### config.mk
export PLATFORM = asap7
export DESIGN_NAME = multicycle_ctrl
export DESIGN_NICKNAME = d
export VERILOG_FILES = /design/src/rtl/multicycle_ctrl_pkg.sv /design/src/rtl/multicycle_ctrl_imm_src_dec.sv /design/src/rtl/multicycle_ctrl.sv
export SDC_FILE = /design/constraint.sdc
export NUM_CORES = 1
export LEC_CHECK = 0
export BUFFER_PORTS_ARGS = -buffer_cell BUFx2_ASAP7_75t_R
export CORE_UTILIZATION = 53
export CORNER = WC
export CTS_CLUSTER_DIAMETER = 10
export DETAILED_ROUTE_END_ITERATION = 8
export HOLD_SLACK_MARGIN = 5.0
export PLACE_DENSITY = 0.85
export SLEW_MARGIN = 20
export SYNTH_ARGS = -nofsm -noshare
export SYNTH_HDL_FRONTEND = slang
export SYNTH_HIERARCHICAL = 1
export SYNTH_MINIMUM_KEEP_SIZE = 0
export SYNTH_SLANG_ARGS = --single-unit
### constraint.sdc
# times in ps, capacitances in fF
create_clock -name clk -period 610 [get_ports clk]
set_input_delay 61 -clock clk [delete_from_list [all_inputs] [get_ports clk]]
set_output_delay 61 -clock clk [all_outputs]
set_load 2 [all_outputs]
### src/rtl/multicycle_ctrl_pkg.sv
// Shared RV32 multicycle definitions: opcodes, funct3, datapath mux encodings, FSM state codes.
package multicycle_ctrl_pkg;

    localparam logic [6:0] OP_LW  = 7'b0000011;
    localparam logic [6:0] OP_SW  = 7'b0100011;
    localparam logic [6:0] OP_R   = 7'b0110011;
    localparam logic [6:0] OP_I   = 7'b0010011;
    localparam logic [6:0] OP_BR  = 7'b1100011;
    localparam logic [6:0] OP_JAL = 7'b1101111;
    localparam logic [6:0] OP_LUI = 7'b0110111;

    localparam logic [2:0] F3_BEQ = 3'b000;
    localparam logic [2:0] F3_BLT = 3'b100;

    localparam logic [2:0] IMM_I = 3'b000;
    localparam logic [2:0] IMM_S = 3'b001;
    localparam logic [2:0] IMM_B = 3'b010;
    localparam logic [2:0] IMM_J = 3'b011;
    localparam logic [2:0] IMM_U = 3'b100;

    localparam logic [1:0] RES_ALUOUT = 2'b00;
    localparam logic [1:0] RES_DATA   = 2'b01;
    localparam logic [1:0] RES_ALURES = 2'b10;

    localparam logic [1:0] SRCA_PC    = 2'b00;
    localparam logic [1:0] SRCA_OLDPC = 2'b01;
    localparam logic [1:0] SRCA_RS1   = 2'b10;
    localparam logic [1:0] SRCA_ZERO  = 2'b11;

    localparam logic [1:0] SRCB_RS2   = 2'b00;
    localparam logic [1:0] SRCB_IMM   = 2'b01;
    localparam logic [1:0] SRCB_FOUR  = 2'b10;

    localparam logic [1:0] ALU_ADD    = 2'b00;
    localparam logic [1:0] ALU_SUB    = 2'b01;
    localparam logic [1:0] ALU_FUNCT  = 2'b10;

    typedef enum logic [3:0] {
        S_FETCH    = 4'd0,
        S_DECODE   = 4'd1,
        S_MEMADR   = 4'd2,
        S_MEMREAD  = 4'd3,
        S_MEMWB    = 4'd4,
        S_MEMWRITE = 4'd5,
        S_EXECR    = 4'd6,
        S_EXECI    = 4'd7,
        S_ALUWB    = 4'd8,
        S_BRANCH   = 4'd9,
        S_JAL      = 4'd10,
        S_LUI      = 4'd11,
        S_HALT     = 4'd12
    } state_t;

endpackage

### src/rtl/multicycle_ctrl_imm_src_dec.sv
// Opcode -> immediate format select; pure combinational so the pipelined decoder can reuse it.
module imm_src_dec
    import multicycle_ctrl_pkg::*;
(
    input  logic [6:0] op_i,
    output logic [2:0] imm_src_o
);

    always_comb begin
        unique case (op_i)
            OP_SW:   imm_src_o = IMM_S;
            OP_BR:   imm_src_o = IMM_B;
            OP_JAL:  imm_src_o = IMM_J;
            OP_LUI:  imm_src_o = IMM_U;
            default: imm_src_o = IMM_I;
        endcase
    end

endmodule

### src/rtl/multicycle_ctrl.sv
// Moore FSM sequencing the shared multicycle RV32 datapath.
// Optional memory handshake (mem_ready stalls) enabled by MULTICYCLE_MEM_WAIT_EN.
module multicycle_ctrl
    import multicycle_ctrl_pkg::*;
#(
    parameter int STATE_W      = 4,
    parameter bit ILLEGAL_HALT = 1'b1
) (
    input  logic       clk,
    input  logic       resetn,
    input  logic [6:0] op,
    input  logic [2:0] funct3,
    input  logic       zero,
    input  logic       lt,
`ifdef MULTICYCLE_MEM_WAIT_EN
    input  logic       mem_ready,
`endif
    output logic       PCWrite,
    output logic       AdrSrc,
    output logic       MemWrite,
    output logic       IRWrite,
    output logic [1:0] ResultSrc,
    output logic [1:0] ALUSrcA,
    output logic [1:0] ALUSrcB,
    output logic [1:0] ALUOp,
    output logic [2:0] ImmSrc,
    output logic       RegWrite,
    output logic       instr_done,
    output logic       halted
);

    logic [STATE_W-1:0] state_q, state_d;
    state_t             cur, nxt, dec_tgt;
    logic               illegal, mem_rdy, br_taken;
    logic [2:0]         imm_src;

`ifdef MULTICYCLE_MEM_WAIT_EN
    assign mem_rdy = mem_ready;
`else
    assign mem_rdy = 1'b1;
`endif

    assign cur      = state_t'(state_q[3:0]);
    assign br_taken = ((funct3 == F3_BEQ) & zero) | ((funct3 == F3_BLT) & lt);

    imm_src_dec u_imm_src_dec (
        .op_i      (op),
        .imm_src_o (imm_src)
    );

    always_ff @(posedge clk or negedge resetn) begin
        if (!resetn) state_q <= STATE_W'(S_FETCH);
        else         state_q <= state_d;
    end

    // Opcode decode; branches with funct3 other than beq/blt count as illegal.
    always_comb begin
        illegal = 1'b0;
        dec_tgt = S_FETCH;
        unique case (op)
            OP_LW, OP_SW: dec_tgt = S_MEMADR;
            OP_R:         dec_tgt = S_EXECR;
            OP_I:         dec_tgt = S_EXECI;
            OP_BR:        if (funct3 == F3_BEQ || funct3 == F3_BLT) dec_tgt = S_BRANCH;
                          else                                     illegal = 1'b1;
            OP_JAL:       dec_tgt = S_JAL;
            OP_LUI:       dec_tgt = S_LUI;
            default:      illegal = 1'b1;
        endcase
    end

    always_comb begin
        nxt = S_FETCH;
        unique case (cur)
            S_FETCH:    nxt = mem_rdy ? S_DECODE : S_FETCH;
            S_DECODE:   nxt = illegal ? (ILLEGAL_HALT ? S_HALT : S_FETCH) : dec_tgt;
            S_MEMADR:   nxt = (op == OP_SW) ? S_MEMWRITE : S_MEMREAD;
            S_MEMREAD:  nxt = mem_rdy ? S_MEMWB : S_MEMREAD;
            S_MEMWB:    nxt = S_FETCH;
            S_MEMWRITE: nxt = mem_rdy ? S_FETCH : S_MEMWRITE;
            S_EXECR:    nxt = S_ALUWB;
            S_EXECI:    nxt = S_ALUWB;
            S_ALUWB:    nxt = S_FETCH;
            S_BRANCH:   nxt = S_FETCH;
            S_JAL:      nxt = S_ALUWB;
            S_LUI:      nxt = S_ALUWB;
            S_HALT:     nxt = S_HALT;
            default:    nxt = S_FETCH;
        endcase
        state_d = STATE_W'(nxt);
    end

    // Everything is forced low during reset so no PC/IR load can slip through.
    always_comb begin
        PCWrite    = 1'b0;
        AdrSrc     = 1'b0;
        MemWrite   = 1'b0;
        IRWrite    = 1'b0;
        ResultSrc  = RES_ALUOUT;
        ALUSrcA    = SRCA_PC;
        ALUSrcB    = SRCB_RS2;
        ALUOp      = ALU_ADD;
        ImmSrc     = imm_src;
        RegWrite   = 1'b0;
        instr_done = 1'b0;
        halted     = 1'b0;
        unique case (cur)
            S_FETCH: begin
                IRWrite   = mem_rdy;
                PCWrite   = mem_rdy;
                ALUSrcB   = SRCB_FOUR;
                ResultSrc = RES_ALURES;
            end
            S_DECODE: begin
                ALUSrcA    = SRCA_OLDPC;
                ALUSrcB    = SRCB_IMM;
                instr_done = illegal & ~ILLEGAL_HALT;
            end
            S_MEMADR: begin
                ALUSrcA = SRCA_RS1;
                ALUSrcB = SRCB_IMM;
            end
            S_MEMREAD: AdrSrc = 1'b1;
            S_MEMWB: begin
                ResultSrc  = RES_DATA;
                RegWrite   = 1'b1;
                instr_done = 1'b1;
            end
            S_MEMWRITE: begin
                AdrSrc     = 1'b1;
                MemWrite   = 1'b1;
                instr_done = mem_rdy;
            end
            S_EXECR: begin
                ALUSrcA = SRCA_RS1;
                ALUOp   = ALU_FUNCT;
            end
            S_EXECI: begin
                ALUSrcA = SRCA_RS1;
                ALUSrcB = SRCB_IMM;
                ALUOp   = ALU_FUNCT;
            end
            S_ALUWB: begin
                RegWrite   = 1'b1;
                instr_done = 1'b1;
            end
            S_BRANCH: begin
                ALUSrcA    = SRCA_RS1;
                ALUOp      = ALU_SUB;
                PCWrite    = br_taken;
                instr_done = 1'b1;
            end
            S_JAL: begin
                ALUSrcA = SRCA_OLDPC;
                ALUSrcB = SRCB_FOUR;
                PCWrite = 1'b1;
            end
            S_LUI: begin
                ALUSrcA = SRCA_ZERO;
                ALUSrcB = SRCB_IMM;
            end
            S_HALT:  halted = 1'b1;
            default: ;
        endcase
        if (!resetn) begin
            PCWrite    = 1'b0;
            AdrSrc     = 1'b0;
            MemWrite   = 1'b0;
            IRWrite    = 1'b0;
            ResultSrc  = 2'b00;
            ALUSrcA    = 2'b00;
            ALUSrcB    = 2'b00;
            ALUOp      = 2'b00;
            ImmSrc     = 3'b000;
            RegWrite   = 1'b0;
            instr_done = 1'b0;
            halted     = 1'b0;
        end
    end

endmodule

==> results of run 1 <==
## metal layers
layer	track usage, %	vias up	part of all wire [%]
M7	0	-	0
M6	0	0	0
M5	3.28	0	7.1
M4	2.80	18	9.7
M3	13.6	61	49
M2	12.8	520	34
M1	-	400	-
## cell type report
| type | instances | area share, % |
|---|---|---|
| Inverter | 12 | 4.55 |
| Timing Repair Buffer | 32 | 17.8 |
| Multi-Input combinational cell | 70 | 56.0 |
| Clock buffer | 3 | 1.66 |
| Sequential cell | 4 | 11.5 |
| Tap cell | 32 | 7.10 |
| Tie cell | 4 | 1.33 |
## power by group through the flow
stage,Clock (µW),Combinational [µW],Sequential [µW]
after detailed placement,0,41.5,13.5
after global routing,6.69,43.4,13.8
final,6.20,41.5,13.5
after floorplan,0,42.2,10.8
after global placement,0,41.0,13.3
after CTS,6.27,41.6,13.5
## path summary, 6_finish.rpt
| check | start | endpoint | slack (ps) | depth (start not counted) |
|---|---|---|---|---|
| worst max-delay path | cur[2] | PCWrite | 116 | 4 |
| worst min-delay path | resetn | cur[0] | 19 | 1 |
| worst max register to register | cur[2] | cur[2] | 193 | 5 |
| worst min register to register | cur[3] | cur[3] | 147 | 3 |
| max in group asynchronous | resetn | cur[2] | 566 | 1 |
| min in group clk | op[6] | cur[2] | 91 | 3 |
## synthesized netlist by cell type (all sizes together), types with 4 or more instances
library cell,instances
AND4,9
OA211,4
INV,12
AND5,4
AO21,7
DFFASRHQN,4
AND3,13
BUF,9
AND2,11
## cell families (layout without fill, tap and decap cells)
logic type	after synthesis	count (layout)
simple gates	45	45
buf+inv	21	47
compound gates	20	20
xor+xnor	5	5
flops	4	4
other cells	1	4
## per-stage QoR
stage          utilization, %  worst slack, ps
2_1_floorplan               -              229
3_3_place_gp             67.5              178
3_5_place_dp             67.5              174
4_1_cts                  68.7              119
5_1_grt                  68.7              109
6_report                 68.7              116
## critical path, stage by stage, from the launching register on
cell and delay, ps:
DFFASRHQNx1 153, OA211x2 95, OA211x2 60, AO21x2 40
BUFx2 33
==> results by group, run 1 <==
Run status
  – Status: completed

Cells and area
  – Antenna diodes: 0
  – Max reg flops: 4
  – Most common cell after layout, fill and taps aside: BUFx2
  – Filler cells: 135
  – Fin nets: 141
  – Multi-input gate area: 7.36 µm²
  – Sequential cell area: 1.52 µm²
  – Post-route cell area: 13.1 µm²
  – Most frequent cells in the layout: 35 x BUFx2, 13 x AND3x1, 11 x AND2x2, 9 x INVx1, 7 x AND4x1
  – Layout Cells excl Fill: 157
  – Share of cells above drive strength 1: 51.2%
  – Synthesis-to-finish area growth: 23.3%

Logic synthesis
  – Post-synth top area share: 14.2%
  – Compound-Gate Fraction of Synth Area: 21.2%
  – Async set-reset flop share out of synthesis: 100%
  – Mean Syn Cell Area: 0.111 µm²
  – Synth cell types: 30
  – Syn Inst Count: 96
  – Synthesis-stage register bit count: 4
  – Simple-gate share of the synthesized area: 40.2%
  – XOR/XNOR share of the synthesized area: 7.66%
  – Top post-synthesis cells by area: DFFASRHQNx1 14%, AND3x1 11%, AND2x2 9.0%
  – Area of the mapped netlist: 10.7 µm²
  – Register area share after synthesis: 14.2%
  – Most used flip-flop cell after synthesis: DFFASRHQNx1
  – Yosys warning total: 33
  – Adder-cell area share of the yosys netlist: 0%
  – Leading area contributor after synthesis: DFFASRHQNx1
  – Main combinational cell family by area after synthesis: simple AND/OR/NAND/NOR gates

Floorplanning
  – Core Area: 19.1 µm²
  – Die height: 6.48 µm
  – Initial core utilization: 55.7%
  – # IOs: 32
  – FP Rows: 16
  – Total die area: 42.0 µm²
  – Die width: 6.48 µm

Clocking
  – Clock transition at path regs: 15 ps
  – Clock root buffer: BUFx2
  – Post-CTS setup buffer count: 0
  – H-tree depth: 1
  – CTS Buffer Depth: 2
  – Clock sink total: 4
  – CTS buffer count: 3
  – Post-cts sizing count: 0
  – Worst skew pair latency: 50 ps
  – CTS tree: done
  – Cts hold-fix bufs: 0

Critical path
  – CP arrival: 433 ps
  – Startpoint Class: register
  – WP data required: 549 ps
  – CP max FO: 16
  – CP endpoint kind: output port
  – Crit path kind: reg -> out

STA
  – Max-slew violations: 0
  – Final Hold Fails: 0
  – FMAX: 2020 MHz
  – Final period utilization: 81.0%
  – Final TNS setup: 0 ps
  – RSZ-0062 raised after global routing: false
  – Slew HR: 45.4%
  – Tmin final: 494 ps
  – WHS: 18.8 ps
  – Final setup viols: 0
  – Actual slew at the worst max-slew pin: 175 ps
  – Layout Skew: 2.14 ps

Global routing
  – Overall routing resource usage: 6.62%
  – Vias in the first global route: 954
  – Global-route wire length before repair: 379 µm
  – Total grt overflow: 0
  – Pin count of the biggest net entering global routing: 20

Power
  – Total power: 61.2 µW
  – Sw Pwr: 27.0 µW
  – Sw Ratio: 44.2%
  – Clock network power share: 10.1%
  – Comb pwr share: 67.8%
  – Internal power: 34.0 µW
  – PD cells: 4660 mW/mm²
  – Worst VDD drop: 0.00261 V
  – Leakage: 0.164 µW
  – Sequential power share: 22.1%

Placement
  – RePlAce Congestion: 0.491
  – Post-placement cell count: 154
  – Dpl hpwl: 179 µm
  – Port Buffers: 31
  – Dpl cell area: 12.9 µm²

Route
  – M4 wire length: 22 µm
  – M2 wire length: 77 µm
  – # DRC: 0
  – Iteration-0 DRC count of the detailed router: 38
  – Vias per inst: 6.36
  – Post-DRT Antenna Nets: 0
  – DRT Pass-1 Iters: 2
  – Drt wl/cell: 1.44 µm
  – Vias: 999
  – Wire length on M3: 111 µm
  – Drt total wl: 226 µm

Run
  – Max_cap viols: 0

Hold path
  – Hold/Removal Path Class: in -> async
Note: power is estimated with default switching activity, not from simulation.
==> inputs of run 2 (changes only) <==
- CORE_UTILIZATION: 53 -> 45
- PLACE_DENSITY: 0.85 -> 0.77
- clock period: 610 -> 432 ps (I/O delays scaled with it)
==> run 2 against run 1 <==
  * Die area increased by 12%
  * Utilization decreased by 7.1 points
  * Cell area increased by 3.3%
  * Highest routed layer unchanged
  * Non-clock buffer count increased by 5
  * Total power increased by 45%
  * Register-to-register slack got worse by 130 ps
==> results by group, run 2 (synthesis gave the netlist of run 1 again) <==
Run status
  – Status: completed

Global routing
  – Pin count of the biggest net entering global routing: 19 (-5.0%)
  – Vias in the first global route: 995 (+4.3%)
  – Overall routing resource usage: 5.85% (-0.77 points)
  – Total grt overflow: 0 (unchanged)
  – Global-route wire length before repair: 386 µm (+1.8%)

STA
  – RSZ-0062 raised after global routing: false
  – Final period utilization: 97.4%
  – Max-slew violations: 0 (unchanged)
  – Slew HR: 71.7% (+26 points)
  – Final Hold Fails: 0 (unchanged)
  – FMAX: 2380 MHz
  – Tmin final: 421 ps
  – Actual slew at the worst max-slew pin: 90.6 ps (-84.1 ps)
  – Layout Skew: 2.83 ps (+0.693 ps)
  – Final setup viols: 0 (unchanged)
  – Final TNS setup: 0 ps (unchanged)

Power
  – PD cells: 6550 mW/mm² (+41%)
  – Worst VDD drop: 0.00359 V (+38%)
  – Leakage: 0.170 µW (+3.5%)

Clocking
  – Clock root buffer: BUFx2
  – CTS tree: done
  – Clock sink total: 4 (unchanged)
  – Post-cts sizing count: 0 (unchanged)
  – Clock transition at path regs: 15 ps (about the same)
  – CTS Buffer Depth: 2 (unchanged)
  – Worst skew pair latency: 50 ps (about the same)
  – CTS buffer count: 3 (unchanged)
  – H-tree depth: 1 (unchanged)

Floorplanning
  – Total die area: 47.1 µm² (+12%)
  – FP Rows: 17 (+1)
  – # IOs: 32 (unchanged)
  – Core Area: 22.1 µm² (+15%)
  – Die width: 6.87 µm (+5.9%)
  – Die height: 6.87 µm (+5.9%)
  – Initial core utilization: 48.3% (-7.4 points)

Cells and area
  – Max reg flops: 4 (unchanged)
  – Antenna diodes: 0 (unchanged)
  – Fin nets: 146 (+3.5%)
  – Most common cell after layout, fill and taps aside: BUFx2
  – Post-route cell area: 13.6 µm² (+3.3%)
  – Synthesis-to-finish area growth: 27.4%
  – Filler cells: 126 (-6.7%)
  – Share of cells above drive strength 1: 53.1% (+1.9 points)
  – Most frequent cells in the layout: 39 x BUFx2, 13 x AND3x1, 11 x AND2x2, 9 x INVx1, 7 x AND4x1

Route
  – Vias per inst: 6.04 (-5.0%)
  – DRT Pass-1 Iters: 2 (unchanged)
  – Iteration-0 DRC count of the detailed router: 37 (-2.6%)
  – # DRC: 0 (unchanged)
  – Drt total wl: 215 µm (-4.9%)
  – Drt wl/cell: 1.31 µm (-8.9%)
  – Post-DRT Antenna Nets: 0 (unchanged)
  – Vias: 991 (-0.80%)

Critical path
  – WP data required: 389 ps (-160 ps)
  – Startpoint Class: register
  – Worst R2R Setup Slack: 68 ps (-126 ps)
  – CP endpoint kind: output port
  – CP arrival: 378 ps (-55 ps)
  – CP max FO: 7 (-9)
  – Crit path kind: reg -> out

Placement
  – Port Buffers: 31 (unchanged)
  – Dpl cell area: 13.2 µm² (+2.1%)
  – Dpl hpwl: 181 µm (+1.1%)
  – RePlAce Congestion: 0.472 (-3.9%)

Hold path
  – Hold/Removal Path Class: in -> async

Run
  – Max_cap viols: 0 (unchanged)
==> run 2: cell count changes in the layout (fill, tap and decap cells not counted) <==
cell / previous run / this run
BUFx3: 0 / 1
BUFx2: 35 / 39
==> run 2: layout make-up <==
| class | instances | area (µm²) | share of cell area (%) |
|---|---|---|---|
| Multi-Input combinational cell | 70 | 7.36 | 54.2 |
| Inverter | 12 | 0.598 | 4.40 |
| Tie cell | 4 | 0.175 | 1.29 |
| Tap cell | 34 | 0.991 | 7.30 |
| Sequential cell | 4 | 1.52 | 11.2 |
| Timing Repair Buffer | 37 | 2.71 | 20.0 |
| Clock buffer | 3 | 0.219 | 1.61 |
==> run 2: report_power, final <==
part / internal [µW] / switching [µW]
logic: 33.7 / 32.4
clock network: 5.43 / 3.25
registers: 11.5 / 2.47
total: 50.6 / 38.2
==> run 2: per-layer routing <==
layer	vias to the layer above	track usage, %	wire length (µm)
M4	19	1.63	18
M7	-	0	0
M5	0	3.06	16
M6	0	0	0
M3	64	12.1	106
M1	409	-	-
M2	499	11.6	74
==> run 2: through the flow <==
stage / instances / setup slack [ps] / total power (µW) / utilization [%] / hold slack, ps
5_1_grt: 164 / 3.02 / 93.4 / 61.5 / 24.6
4_1_cts: 162 / 4.89 / 87.1 / 60.8 / 24.1
6_report: 164 / 11.2 / 89.0 / 61.5 / 23.4
3_5_place_dp: 159 / 61.1 / 78.3 / 59.8 / 80.3
2_1_floorplan: 99 / 68.6 / 74.7 / - / 15.0
3_3_place_gp: 159 / 66.0 / 77.6 / 59.8 / 80.1
==> run 2: path summary, 6_finish.rpt <==
check,depth (start not counted),startpoint,end
max,5,cur[1],PCWrite
min,2,resetn,cur[0]
max reg2reg,5,cur[1],cur[2]
min reg2reg,3,cur[3],cur[3]
max in group asynchronous,2,resetn,cur[3]
min in group clk,3,op[6],cur[2]
==> run 2: critical path: stages (launching register included) <==
cell         delay [ps]
DFFASRHQNx1         115
BUFx2                60
AND2x2               39
AND4x1               51
AO21x2               32
BUFx2                30
==> run 2: timing repair <==
| action | in CTS | in global routing |
|---|---|---|
| setup buffers | 0 | 2 |
| endpoints found under the setup margin | 0 | 1 |
| hold buffers | 0 | 0 |
==> inputs of run 3 (changes only) <==
- PLACE_DENSITY: 0.77 -> unset
- PLACE_DENSITY_LB_ADDON: unset -> 0.1
- TNS_END_PERCENT: unset -> 1
==> run 3 against run 2 <==
  * Cell area is 1.4% higher
  * Wire length increased by 3.7%
  * Die area is the same
  * Critical endpoint unchanged
==> results by group, run 3 (synthesis gave the netlist of run 1 again) <==
STA
  – Slew HR: 66.1% (-5.6 points)
  – Max-slew violations: 0 (unchanged)
  – Final Hold Fails: 0 (unchanged)
  – Final TNS setup: 0 ps (unchanged)
  – Final setup viols: 0 (unchanged)
  – Actual slew at the worst max-slew pin: 109 ps (+18.0 ps)
  – Final period utilization: 98.1% (+0.64 points)
  – FMAX: 2360 MHz (-0.65%)
  – RSZ-0062 raised after global routing: false
  – Layout Skew: 2.46 ps (-0.379 ps)
  – Tmin final: 424 ps (+2.77 ps)

Cells and area
  – Fin util: 62.4% (+0.86 points)
  – Share of cells above drive strength 1: 53.4% (+0.36 points)
  – Most frequent cells in the layout: 40 x BUFx2, 13 x AND3x1, 10 x AND2x2, 9 x INVx1, 7 x AND4x1
  – Antenna diodes: 0 (unchanged)
  – Most common cell after layout, fill and taps aside: BUFx2
  – Filler cells: 135 (+7.1%)
  – Synthesis-to-finish area growth: 29.1%
  – Max reg flops: 4 (unchanged)
  – Fin nets: 147 (+0.68%)

Power
  – Internal power: 50.9 µW (+0.57%)
  – Worst VDD drop: 0.00350 V (-2.6%)
  – Comb pwr share: 72.4% (-2.1 points)
  – Total power: 89.8 µW (+0.94%)
  – Sw Pwr: 38.7 µW (+1.4%)
  – Sequential power share: 18.1% (+2.4 points)
  – PD cells: 6520 mW/mm² (-0.45%)
  – Clock network power share: 9.6% (-0.2 points)
  – Leakage: 0.176 µW (+3.2%)
  – Sw Ratio: 43.1% (+0.20 points)

Route
  – Post-DRT Antenna Nets: 0 (unchanged)
  – Drt total wl: 223 µm (+3.7%)
  – Wire length on M3: 110 µm (+3.8%)
  – # DRC: 0 (unchanged)
  – DRT Pass-1 Iters: 2 (unchanged)
  – M2 wire length: 77 µm (+4.1%)
  – M4 wire length: 20 µm (+11%)
  – Vias: 1023 (+3.2%)
  – Vias per inst: 6.20 (+2.6%)
  – Highest Signal Layer: M5
  – Iteration-0 DRC count of the detailed router: 14 (-62%)
  – Drt wl/cell: 1.35 µm (+3.1%)

Global routing
  – Overall routing resource usage: 5.72% (-0.14 points)
  – Total grt overflow: 0 (unchanged)
  – Pin count of the biggest net entering global routing: 19 (unchanged)
  – Global-route wire length before repair: 368 µm (-4.7%)
  – Vias in the first global route: 935 (-6.0%)

Floorplanning
  – # IOs: 32 (unchanged)
  – Core Area: 22.1 µm² (unchanged)
  – Total die area: 47.1 µm² (unchanged)
  – Die width: 6.87 µm (unchanged)
  – Initial core utilization: 48.3% (unchanged)
  – FP Rows: 17 (unchanged)
  – Die height: 6.87 µm (unchanged)

Run status
  – Status: completed

Clocking
  – Clock transition at path regs: 15 ps (about the same)
  – H-tree depth: 1 (unchanged)
  – Clock sink total: 4 (unchanged)
  – Worst skew pair latency: 49 ps (about the same)
  – CTS buffer count: 3 (unchanged)
  – CTS tree: done
  – CTS Buffer Depth: 2 (unchanged)
  – Clock root buffer: BUFx2

Critical path
  – Startpoint Class: register
  – Crit path kind: reg -> out
  – WP data required: 389 ps (about the same)
  – CP endpoint kind: output port
  – RR Startpoint: cur[0]
  – CP startpoint: cur[0]
  – CP max FO: 9 (+2)
  – CP arrival: 380 ps (+3 ps)
  – Worst R2R Setup Slack: 65 ps (-3 ps)

Placement
  – Port Buffers: 31 (unchanged)
  – Dpl hpwl: 189 µm (+4.2%)
  – RePlAce Congestion: 0.492 (+4.3%)

Hold path
  – Hold/Removal Path Class: in -> async

Run
  – Max_cap viols: 0 (unchanged)
-- run 3: changes by cell type in the layout (fill, tap and decap cells not counted) --
| cell | before | now |
|---|---|---|
| BUFx6f | 0 | 1 |
| BUFx3 | 1 | 0 |
| AND2x4 | 0 | 1 |
| BUFx2 | 39 | 40 |
| AND2x2 | 11 | 10 |
-- run 3: worst paths after layout --
kind	to	depth (start not counted)
setup / recovery	PCWrite	5
hold / removal	cur[1]	2
setup reg to reg	cur[2]	5
hold reg to reg	cur[3]	2
max in group asynchronous	cur[2]	2
min in group clk	cur[2]	3
-- run 3: area by class of cell --
cell class / count / area [µm²] / share of cell area (%)
Tap cell: 34 / 0.991 / 7.20
Inverter: 12 / 0.598 / 4.34
Clock buffer: 3 / 0.219 / 1.59
Multi-Input combinational cell: 70 / 7.42 / 53.9
Timing Repair Buffer: 38 / 2.84 / 20.7
Tie cell: 4 / 0.175 / 1.27
Sequential cell: 4 / 1.52 / 11.0
-- run 3: per-stage QoR --
stage	instance area, µm²	setup WS (ps)	instances	hold WS [ps]
2_1_floorplan	10.8	68.6	99	15.0
6_report	13.8	8.40	165	27.5
3_3_place_gp	13.3	59.0	160	83.5
5_1_grt	13.8	0.215	165	30.8
3_5_place_dp	13.3	56.6	160	83.2
4_1_cts	13.5	3.67	163	28.4
-- run 3: worst max-delay path, stage by stage (launching register included) --
cell         delay [ps]
DFFASRHQNx1         129
INVx2                48
AND2x4               41
AND4x1               50
AO21x2               32
BUFx2                30
-- run 3: repair_timing --
action                     4_1_cts  5_1_grt
setup buffers                    0        2
hold buffers                     0        0
gates resized for setup          0        1
setup endpoints to repair        0        2
-- run 3: power by group through the flow --
stage	clock network (µW)	registers, µW	logic, µW
after global placement	0	17.0	62.1
after global routing	8.88	16.6	67.7
final	8.60	16.2	65.0
after CTS	8.67	16.8	62.5
after floorplan	0	15.3	59.5
after detailed placement	0	16.9	62.4
-- run 3: metal layers --
layer | track usage, % | vias to the layer above
M2 | 11.7 | 534
M7 | 0 | -
M1 | - | 411
M5 | 3.33 | 0
M3 | 11.2 | 62
M6 | 0 | 0
M4 | 1.72 | 16
